`config.mk`:
```
export PLATFORM = ihp-sg13g2
export DESIGN_NAME = spi_slave_flat
export DESIGN_NICKNAME = d
export VERILOG_FILES = /design/src/rtl/spi_slave_if.sv /design/src/rtl/spi_slave.sv /design/src/flat_wrapper.sv
export SDC_FILE = /design/constraint.sdc
export NUM_CORES = 1
export LEC_CHECK = 0
export BUFFER_PORTS_ARGS = -buffer_cell sg13g2_buf_2
export CAP_MARGIN = 20
export CORE_MARGIN = 30
export CORE_UTILIZATION = 52
export CTS_CLUSTER_SIZE = 8
export DETAILED_ROUTE_END_ITERATION = 16
export GPL_ROUTABILITY_DRIVEN = 0
export PLACE_DENSITY = 0.84
export SYNTH_ARGS = -nofsm -noshare
export SYNTH_HDL_FRONTEND = slang
export SYNTH_SLANG_ARGS = --single-unit
```
`constraint.sdc`:
```
create_clock -name i_clock -period 1.25 [get_ports i_clock]
set_input_delay 0.125 -clock i_clock [delete_from_list [all_inputs] [get_ports i_clock]]
set_output_delay 0.125 -clock i_clock [all_outputs]
set_load 0.02 [all_outputs]
```
`src/rtl/spi_slave_if.sv`:
```
// SPI bus between a master and the spi_slave responder.
// The slave modport sees CS_N/SCLK/MOSI as inputs and drives MISO plus its enable.
interface spi_slave_if;
  logic spi_cs_n;
  logic spi_clock;
  logic spi_mosi;
  logic spi_miso;
  logic spi_miso_enable;

  modport slave (
    input  spi_cs_n,
    input  spi_clock,
    input  spi_mosi,
    output spi_miso,
    output spi_miso_enable
  );

  modport master (
    output spi_cs_n,
    output spi_clock,
    output spi_mosi,
    input  spi_miso,
    input  spi_miso_enable
  );
endinterface

```
`src/rtl/spi_slave.sv`:
```
// SPI responder: oversamples the asynchronous SPI pins on i_clock, shifts in one
// SPI_DATA_WIDTH word per frame MSB first, and shifts out the word latched from
// i_data_in when chip select falls. Any CPOL/CPHA mode, latched per frame.
module spi_slave #(
  parameter int SPI_DATA_WIDTH = 32,
  parameter int SYNC_STAGES    = 2
) (
  input  logic                      i_clock,
  input  logic                      i_reset,
  input  logic                      i_clock_polarity,
  input  logic                      i_clock_phase,
  input  logic [SPI_DATA_WIDTH-1:0] i_data_in,
  output logic [SPI_DATA_WIDTH-1:0] o_data_out,
  output logic                      o_done,
  output logic                      o_error,
  output logic                      o_busy,
  spi_slave_if.slave                spi
);

  localparam int W  = SPI_DATA_WIDTH;
  localparam int CW = $clog2(W);

  typedef enum logic [1:0] {
    ST_IDLE  = 2'd0,
    ST_SHIFT = 2'd1,
    ST_FULL  = 2'd2
  } state_e;

  // Synchronizer chains (bit 0 = first stage) and edge history flops
  logic [SYNC_STAGES-1:0] cs_sync_q, cs_sync_d;
  logic [SYNC_STAGES-1:0] sclk_sync_q, sclk_sync_d;
  logic [SYNC_STAGES-1:0] mosi_sync_q, mosi_sync_d;
  logic                   cs_hist_q, cs_hist_d;
  logic                   sclk_hist_q, sclk_hist_d;

  // Frame state. The receive register only holds the W-1 bits collected before
  // the last one; the final bit is merged straight into o_data_out.
  state_e          state_q, state_d;
  logic [W-1:0]    tx_q, tx_d;
  logic [W-2:0]    rx_q, rx_d;
  logic [CW-1:0]   cnt_q, cnt_d;
  logic            cpol_q, cpol_d;
  logic            cpha_q, cpha_d;
  logic            skip_q, skip_d;
  logic [W-1:0]    data_out_q, data_out_d;
  logic            done_q, done_d;
  logic            error_q, error_d;
  logic            busy_q, busy_d;
  logic            miso_q, miso_d;
  logic            miso_en_q, miso_en_d;

  // Decoded pin events
  logic cs_s, sclk_s, mosi_s;
  logic cs_fall_s, cs_rise_s;
  logic sclk_rise_s, sclk_fall_s;
  logic lead_s, trail_s, sample_s, drive_s;

  // Shift each asynchronous pin one stage further along its synchronizer
  always_comb begin
    cs_sync_d   = {cs_sync_q[SYNC_STAGES-2:0], spi.spi_cs_n};
    sclk_sync_d = {sclk_sync_q[SYNC_STAGES-2:0], spi.spi_clock};
    mosi_sync_d = {mosi_sync_q[SYNC_STAGES-2:0], spi.spi_mosi};
    cs_hist_d   = cs_sync_q[SYNC_STAGES-1];
    sclk_hist_d = sclk_sync_q[SYNC_STAGES-1];
  end

  // Edge detection and mapping of SCLK edges onto sample/drive per latched mode
  always_comb begin
    cs_s        = cs_sync_q[SYNC_STAGES-1];
    sclk_s      = sclk_sync_q[SYNC_STAGES-1];
    mosi_s      = mosi_sync_q[SYNC_STAGES-1];
    cs_fall_s   = ~cs_s & cs_hist_q;
    cs_rise_s   = cs_s & ~cs_hist_q;
    sclk_rise_s = sclk_s & ~sclk_hist_q;
    sclk_fall_s = ~sclk_s & sclk_hist_q;
    lead_s      = cpol_q ? sclk_fall_s : sclk_rise_s;
    trail_s     = cpol_q ? sclk_rise_s : sclk_fall_s;
    sample_s    = cpha_q ? trail_s : lead_s;
    drive_s     = cpha_q ? lead_s : trail_s;
  end

  // Frame FSM: next state, shift registers and registered output values
  always_comb begin
    state_d    = state_q;
    tx_d       = tx_q;
    rx_d       = rx_q;
    cnt_d      = cnt_q;
    cpol_d     = cpol_q;
    cpha_d     = cpha_q;
    skip_d     = skip_q;
    data_out_d = data_out_q;
    done_d     = 1'b0;
    error_d    = 1'b0;

    case (state_q)
      ST_IDLE: begin
        if (cs_fall_s) begin
          cpol_d  = i_clock_polarity;
          cpha_d  = i_clock_phase;
          tx_d    = i_data_in;
          rx_d    = '0;
          cnt_d   = '0;
          // With CPHA=1 the MSB is already on MISO, so the first drive edge must not shift
          skip_d  = i_clock_phase;
          state_d = ST_SHIFT;
        end else begin
          state_d = ST_IDLE;
        end
      end
      ST_SHIFT: begin
        if (sample_s) begin
          rx_d  = {rx_q[W-3:0], mosi_s};
          cnt_d = cnt_q + CW'(1);
          if (cnt_q == CW'(W - 1)) begin
            data_out_d = {rx_q, mosi_s};
            done_d     = 1'b1;
            state_d    = ST_FULL;
          end else begin
            state_d    = ST_SHIFT;
          end
        end else if (drive_s) begin
          if (skip_q) begin
            skip_d = 1'b0;
          end else begin
            tx_d   = tx_q << 1;
          end
        end else begin
          state_d = ST_SHIFT;
        end
        // Chip-select rise is applied after any same-cycle sample, so a completed
        // word reports done rather than error.
        if (cs_rise_s) begin
          error_d = (state_d == ST_SHIFT);
          state_d = ST_IDLE;
        end else begin
          error_d = 1'b0;
        end
      end
      ST_FULL: begin
        if (cs_rise_s) begin
          state_d = ST_IDLE;
        end else begin
          state_d = ST_FULL;
        end
      end
      default: begin
        state_d = ST_IDLE;
      end
    endcase

    busy_d    = (state_d != ST_IDLE);
    miso_d    = (state_d == ST_SHIFT) ? tx_d[W-1] : 1'b0;
    miso_en_d = busy_d;
  end

  // State and output registers with synchronous reset; CS_N chain resets low so
  // a low CS_N after reset never looks like a fresh falling edge.
  always_ff @(posedge i_clock) begin
    if (i_reset) begin
      cs_sync_q   <= '0;
      sclk_sync_q <= '0;
      mosi_sync_q <= '0;
      cs_hist_q   <= 1'b0;
      sclk_hist_q <= 1'b0;
      state_q     <= ST_IDLE;
      tx_q        <= '0;
      rx_q        <= '0;
      cnt_q       <= '0;
      cpol_q      <= 1'b0;
      cpha_q      <= 1'b0;
      skip_q      <= 1'b0;
      data_out_q  <= '0;
      done_q      <= 1'b0;
      error_q     <= 1'b0;
      busy_q      <= 1'b0;
      miso_q      <= 1'b0;
      miso_en_q   <= 1'b0;
    end else begin
      cs_sync_q   <= cs_sync_d;
      sclk_sync_q <= sclk_sync_d;
      mosi_sync_q <= mosi_sync_d;
      cs_hist_q   <= cs_hist_d;
      sclk_hist_q <= sclk_hist_d;
      state_q     <= state_d;
      tx_q        <= tx_d;
      rx_q        <= rx_d;
      cnt_q       <= cnt_d;
      cpol_q      <= cpol_d;
      cpha_q      <= cpha_d;
      skip_q      <= skip_d;
      data_out_q  <= data_out_d;
      done_q      <= done_d;
      error_q     <= error_d;
      busy_q      <= busy_d;
      miso_q      <= miso_d;
      miso_en_q   <= miso_en_d;
    end
  end

  assign o_data_out          = data_out_q;
  assign o_done              = done_q;
  assign o_error             = error_q;
  assign o_busy              = busy_q;
  assign spi.spi_miso        = miso_q;
  assign spi.spi_miso_enable = miso_en_q;

endmodule
```
`src/flat_wrapper.sv`:
```
// flat-port wrapper written by rule: the top's interface ports become plain ports
module spi_slave_flat 
#(
  parameter int SPI_DATA_WIDTH = 32,
  parameter int SYNC_STAGES    = 2
)
  (i_clock, i_reset, i_clock_polarity, i_clock_phase, i_data_in, o_data_out, o_done, o_error, o_busy, spi_spi_cs_n, spi_spi_clock, spi_spi_mosi, spi_spi_miso, spi_spi_miso_enable);
  spi_slave_if spi_i ();
  input  logic i_clock;
  input  logic i_reset;
  input  logic i_clock_polarity;
  input  logic i_clock_phase;
  input  logic [SPI_DATA_WIDTH-1:0] i_data_in;
  output logic [SPI_DATA_WIDTH-1:0] o_data_out;
  output logic o_done;
  output logic o_error;
  output logic o_busy;
  input wire logic [$bits(spi_i.spi_cs_n)-1:0] spi_spi_cs_n;
  input wire logic [$bits(spi_i.spi_clock)-1:0] spi_spi_clock;
  input wire logic [$bits(spi_i.spi_mosi)-1:0] spi_spi_mosi;
  output wire logic [$bits(spi_i.spi_miso)-1:0] spi_spi_miso;
  output wire logic [$bits(spi_i.spi_miso_enable)-1:0] spi_spi_miso_enable;
  assign spi_i.spi_cs_n = spi_spi_cs_n;
  assign spi_i.spi_clock = spi_spi_clock;
  assign spi_i.spi_mosi = spi_spi_mosi;
  assign spi_spi_miso = spi_i.spi_miso;
  assign spi_spi_miso_enable = spi_i.spi_miso_enable;
  spi_slave #(.SPI_DATA_WIDTH(SPI_DATA_WIDTH), .SYNC_STAGES(SYNC_STAGES)) u_core (.i_clock(i_clock), .i_reset(i_reset), .i_clock_polarity(i_clock_polarity), .i_clock_phase(i_clock_phase), .i_data_in(i_data_in), .o_data_out(o_data_out), .o_done(o_done), .o_error(o_error), .o_busy(o_busy), .spi(spi_i));
endmodule
```
**After elaboration in Yosys (flattened, before gate mapping)**

Cells that the tools add are included.

- Word-level logic and storage cells: 80
- Bits in registers: 117

- Reduce and logical (&&, ||, !) cells: 11
- Muxes and demuxes: 28
- Add/subtract/negate cells: 1
- Equality and inequality tests: 10
- Bitwise logic cells: 12

Operators with widths:

| operator | count |
|---|---|
| $mux W32 | 4 |
| $pmux W32 S2 | 1 |
| $mux W31 | 2 |
| $pmux W31 S2 | 1 |
| $mux W2 | 6 |
| $mux W5 | 2 |
| $pmux W5 S2 | 1 |
| $mux W1 | 9 |
| $not A1 Y1 | 8 |
| $eq A2 B1 Y1 const B | 3 |
| $ne A2 B1 Y1 const B | 3 |
| $pmux W2 S3 | 1 |
| $reduce_and A3 Y1 | 2 |
| $reduce_or A3 Y1 | 2 |
| $add A5 B1 Y5 const B | 1 |
| $eq A5 B5 Y1 const B | 1 |
| $reduce_and A5 Y1 | 1 |
| $and A1 B1 Y1 | 4 |
| $ne A2 B2 Y1 const B | 2 |
| $reduce_and A4 Y1 | 1 |
| $reduce_bool A2 Y1 | 2 |
| $eq A2 B2 Y1 const B | 1 |
| $logic_not A2 Y1 | 1 |
| $pmux W1 S2 | 1 |
| other kinds (2) | 2 |

**Longest topological paths before layout**

- Depth in word-level cells: 12
- Mapped depth: 8
- Depth with buffers taken out: 5

**Least setup slack after synthesis**

Ideal clock, no wire load.

- Path type: reg-to-reg
- Start point: register u_core.cpha_q
- End point: register u_core.data_out_q[30] (netlist: u_core.o_data_out[30])
- Data required time: 1.122 ns
- Clock period less this slack: 1.260 ns
- Slack: -0.010 ns
- Stages on the path, launching flop included: 8
- Arrival time: 1.131 ns
- Cells stage by stage: dfrbpq_1 xor2_1 mux2_2 buf_8 nor3_2 buf_8 nand2_2 a21oi_2

- Word-level cells in the longest chain between the ends: 2

Ends and longest elaborated chain:

| element | RTL line | source |
|---|---|---|
| from (decl) | spi_slave.sv:43 | `logic cpha_q, cpha_d;` |
| from (signal assigned) | spi_slave.sv:189 | `cpha_q <= cpha_d;` |
| $mux W1 | spi_slave.sv:78 | `sample_s = cpha_q ? trail_s : lead_s;` |
| $reduce_and A3 Y1 (no line) | n/a |  |
| to (signal assigned) | spi_slave.sv:191 | `data_out_q <= data_out_d;` |
| to (decl) | spi_slave.sv:45 | `logic [W-1:0] data_out_q, data_out_d;` |

No other way between the ends.
A chain may end at the register's enable or synchronous reset.

**Worst setup path in the final report**

- Start point: register u_core.cpol_q
- End point: register u_core.tx_q[7]

- Word-level cells in the longest chain between the ends: 4

Ends and longest elaborated chain:

| element | RTL line | source |
|---|---|---|
| from (decl) | spi_slave.sv:42 | `logic cpol_q, cpol_d;` |
| from (signal assigned) | spi_slave.sv:188 | `cpol_q <= cpol_d;` |
| $mux W1 (on tied branches) | spi_slave.sv:76, spi_slave.sv:77 |  |
| $mux W1 (on tied branches) | spi_slave.sv:78, spi_slave.sv:79 |  |
| $ne A2 B2 Y1 (no line) / $ne A2 B1 Y1 (equally long branches) | n/a |  |
| $reduce_and A5 Y1 (no line) (*) | n/a |  |
| to (signal assigned) | spi_slave.sv:185 | `tx_q <= tx_d;` |
| to (decl) | spi_slave.sv:39 | `logic [W-1:0] tx_q, tx_d;` |

Mark *: on every way between the ends. The rest lies on a longest branch, timed or not.

==> run summary <==
### Outcome
• complete, but fails checks — outcome
• max-fanout violations, negative setup slack — failing checks

### Floorplan
• 76 — number of top-level pins
• 0.530 — Initial Utilization
• 199 um — die span in y
• 0.0394 mm2 — floorplan die area
• 0 — total number of tap cells
• 0.0188 mm2 — CORE AREA
• 199 um — floorplan die width
• 36 — number of core rows

### Cells and area
• 680 — Filler cells
• 0.750 — utilization after layout
• 0.0141 mm2 — cell area after layout
• 0.299 — share of final-layout standard cells stronger than drive strength 1
• 0 — diode insertion count for antenna repair
• 911 — final net count
• 41.5% — area delta synth->final

### Clock tree
• 0.04 ns — register clock-pin slew on the reported worst setup and hold paths
• 5 — count of H-tree levels built during CTS
• sg13g2_buf_4 — root buffer cell
• done — TritonCTS clock tree
• 3 — maximum clock path buffer count
• 117 — clock tree sinks
• 49 — CTS buffer count
• 0.44 ns — clock latency reported for the late side of the worst-skew pair

### GRT
• 34,200 um — wire length of the first global-routing pass
• 0 — initial antenna violation count
• 5,074 — number of global-route vias before repair
• 0 — aggregate global routing overflow
• 17 — maximum number of pins on one net before global-route repair
• 0.0747 — overall global routing resource usage

### Worst setup path
• flop — crit start category
• 1.76 ns — data arrival time of the critical path
• sg13g2_a221oi_1 — Worst path slowest cell
• 8 — worst-path fanout max
• 1.55 ns — data required time of the worst path
• sg13g2_a221oi_1 — CP dominant cell by count
• flop — kind of capture point of the worst setup path
• xor2_1 -> buf_1 -> mux2_2 -> and3_2 -> buf_4 -> a221oi_1 -> a221oi_1 — worst path cell trace
• 0.25 ns — max incr delay on CP
• flop to flop — WS Path Type

### Placed design
• 0.0118 mm2 — placed standard-cell area
• 75 — port buffer count
• 14,700 um — detailed-placement wirelength estimate

### Power
• 428 nW — leakage power figure
• 8.65 mW — overall power of the completed layout
• 10.3 mV — Max VDD drop
• 613 mW/mm2 — pwr dens

### Timing
• 1.17 — share of the cycle needed by the critical path after routing
• -0.210 ns — slack of the critical path
• 1 — max-fanout violation count
• 0.0202 ns — final setup skew
• 1.46 ns — min Tclk post-route
• true — RSZ-0062 raised after global routing
• 90 — Setup-failing EPs final
• 0.685 GHz — highest attainable clock frequency
• 0.0406 ns — worst hold slack
• 0.891 — Max-Slew Margin vs Limit
• 0.274 ns — transition time of the tightest slew-check pin
• 0 — Final Hold Fails
• 0 — Final Max Tran Viols

### Route
• 5 — drt first pass iters
• 0 — residual DRC count
• 0 — remaining number of nets flagged by the antenna check after routing
• 5.89 — mean number of vias per cell
• 24,400 um — sum of routed wire length over all layers
• 481 — initial drt markers
• 5,193 — number of vias in the routed layout
• 27.6 um — routed len/inst

### Min path
• input pin to flop — Hold Crit Class

### Logic synthesis
• 0.00998 mm2 — Mapped Area
• 0.575 — register area share after synthesis
• 30 — number of distinct standard cells referenced by the synthesized netlist
• 1 — number of warning messages in the yosys log
• sg13g2_dfrbpq_1 — library cell occupying the most area in the post-synthesis netlist
• sg13g2_dfrbpq_1 — Top FF cell, synth
• 18.5 um2 — average instance area after synthesis
• sg13g2_dfrbpq_1 57%, sg13g2_a221oi_1 9.2%, sg13g2_nand2_1 6.0% — largest cells by area after synthesis
• 539 — Synth Instances
• sg13g2_dfrbpq_1 — most numerous cell in the Yosys netlist
• 117 — flip-flop and latch count after synthesis
• 0.575 — post-synth top area share
• 117 x sg13g2_dfrbpq_1, 83 x sg13g2_nand2_1, 65 x sg13g2_inv_1, 63 x sg13g2_a221oi_1, 30 x sg13g2_a22oi_1 — leading cell types by count after synthesis

### Flow run
• 0 — max-cap check violation count

## cells in the final DEF (no fill, tap or decap), types with 29 or more instances in the layout
cell,instances
sg13g2_dlygate4sd3_1,38
sg13g2_a221oi_1,63
sg13g2_a22oi_1,30
sg13g2_inv_1,76
sg13g2_a21oi_2,29
sg13g2_tiehi,117
sg13g2_buf_2,86
sg13g2_nand2_2,40
sg13g2_buf_4,40
sg13g2_buf_8,52
sg13g2_buf_1,42
sg13g2_dfrbpq_1,116
sg13g2_nand2_1,69
## stage by stage
step | TNS (ns) | cells | worst slack [ns]
floorplan | 0 | 655 | 0.00736
global placement | -1.66 | 761 | -0.0471
detailed placement | -5.42 | 761 | -0.135
CTS | -3.65 | 871 | -0.0942
global route | -10.34 | 881 | -0.248
finish | -5.39 | 881 | -0.210
## layer usage
| metal | vias up | track usage | wire, um |
|---|---|---|---|
| Metal1 | 2531 | - | - |
| Metal2 | 2361 | 0.199 | 13400 |
| Metal3 | 296 | 0.108 | 9030 |
| Metal4 | 5 | 0.00224 | 1890 |
| Metal5 | - | 0 | 28 |
## where the power goes
group          switching [mW]  internal, mW
clock                    1.20          1.93
sequential             0.0192          5.12
combinational           0.192         0.197
## registers in the layout, indices dropped and copies added, names as in the netlist
signal / count
u_core.cnt_q: 5
u_core.cpha_q: 1
u_core.cpol_q: 1
u_core.cs_hist_q: 1
u_core.cs_sync_q: 2
u_core.mosi_sync_q: 2
u_core.o_data_out: 32
u_core.o_done: 1
u_core.o_error: 1
u_core.rx_q: 31
u_core.sclk_hist_q: 1
u_core.sclk_sync_q: 2
u_core.skip_q: 1
u_core.spi.spi_miso: 1
u_core.spi.spi_miso_enable: 1
u_core.state_q: 2
u_core.tx_q: 32
## worst max-delay path: cells and delay by family (launching register included)
kind / cells / cell delay, ns
buf+inv: 2 / 0.24
simple gates: 1 / 0.17
flops: 1 / 0.19
mux: 1 / 0.20
xor+xnor: 1 / 0.15
compound gates: 2 / 0.38
## cell families (layout without fill, tap and decap cells)
group | Yosys count | after routing | synth area share
AND/OR/NAND/NOR | 155 | 155 | 0.133
buffers and inverters | 113 | 339 | 0.0968
flip-flops | 117 | 117 | 0.575
XOR/XNOR | 1 | 1 | 0.00146
multiplexers | 4 | 4 | 0.00782
AO/OA/AOI/OAI | 148 | 148 | 0.186
other | 1 | 117 | 0.000728
## path summary, 6_finish.rpt
path / start / end / slack (ns) / cells past startpoint
worst max register to register: u_core.cpol_q / u_core.tx_q[7] / -0.21 / 7
worst min-delay path: i_reset / u_core.tx_q[17] / 0.04 / 3
worst max-delay path: u_core.cpol_q / u_core.tx_q[7] / -0.21 / 7
worst min register to register: u_core.mosi_sync_q[0] / u_core.mosi_sync_q[1] / 0.26 / 1
## area by class of cell
class	count	area (um2)	area share
flip-flops and latches	117	5730	0.406
tie cells	117	849	0.0601
clock buffers	49	856	0.0607
repair buffers	214	2880	0.204
inverters	65	354	0.0251
multi-input cells	308	3380	0.240
clock inverters	11	59.9	0.00424
## timing repair
action | 4_1_cts | 5_1_grt
endpoints found under the hold margin | 42 | 0
hold buffers | 38 | 0
setup endpoints to repair | 87 | 102
resized for setup | 40 | 47
setup buffers | 12 | 10
pin swaps | 35 | 29
Note: power is estimated with default switching activity, not from simulation.
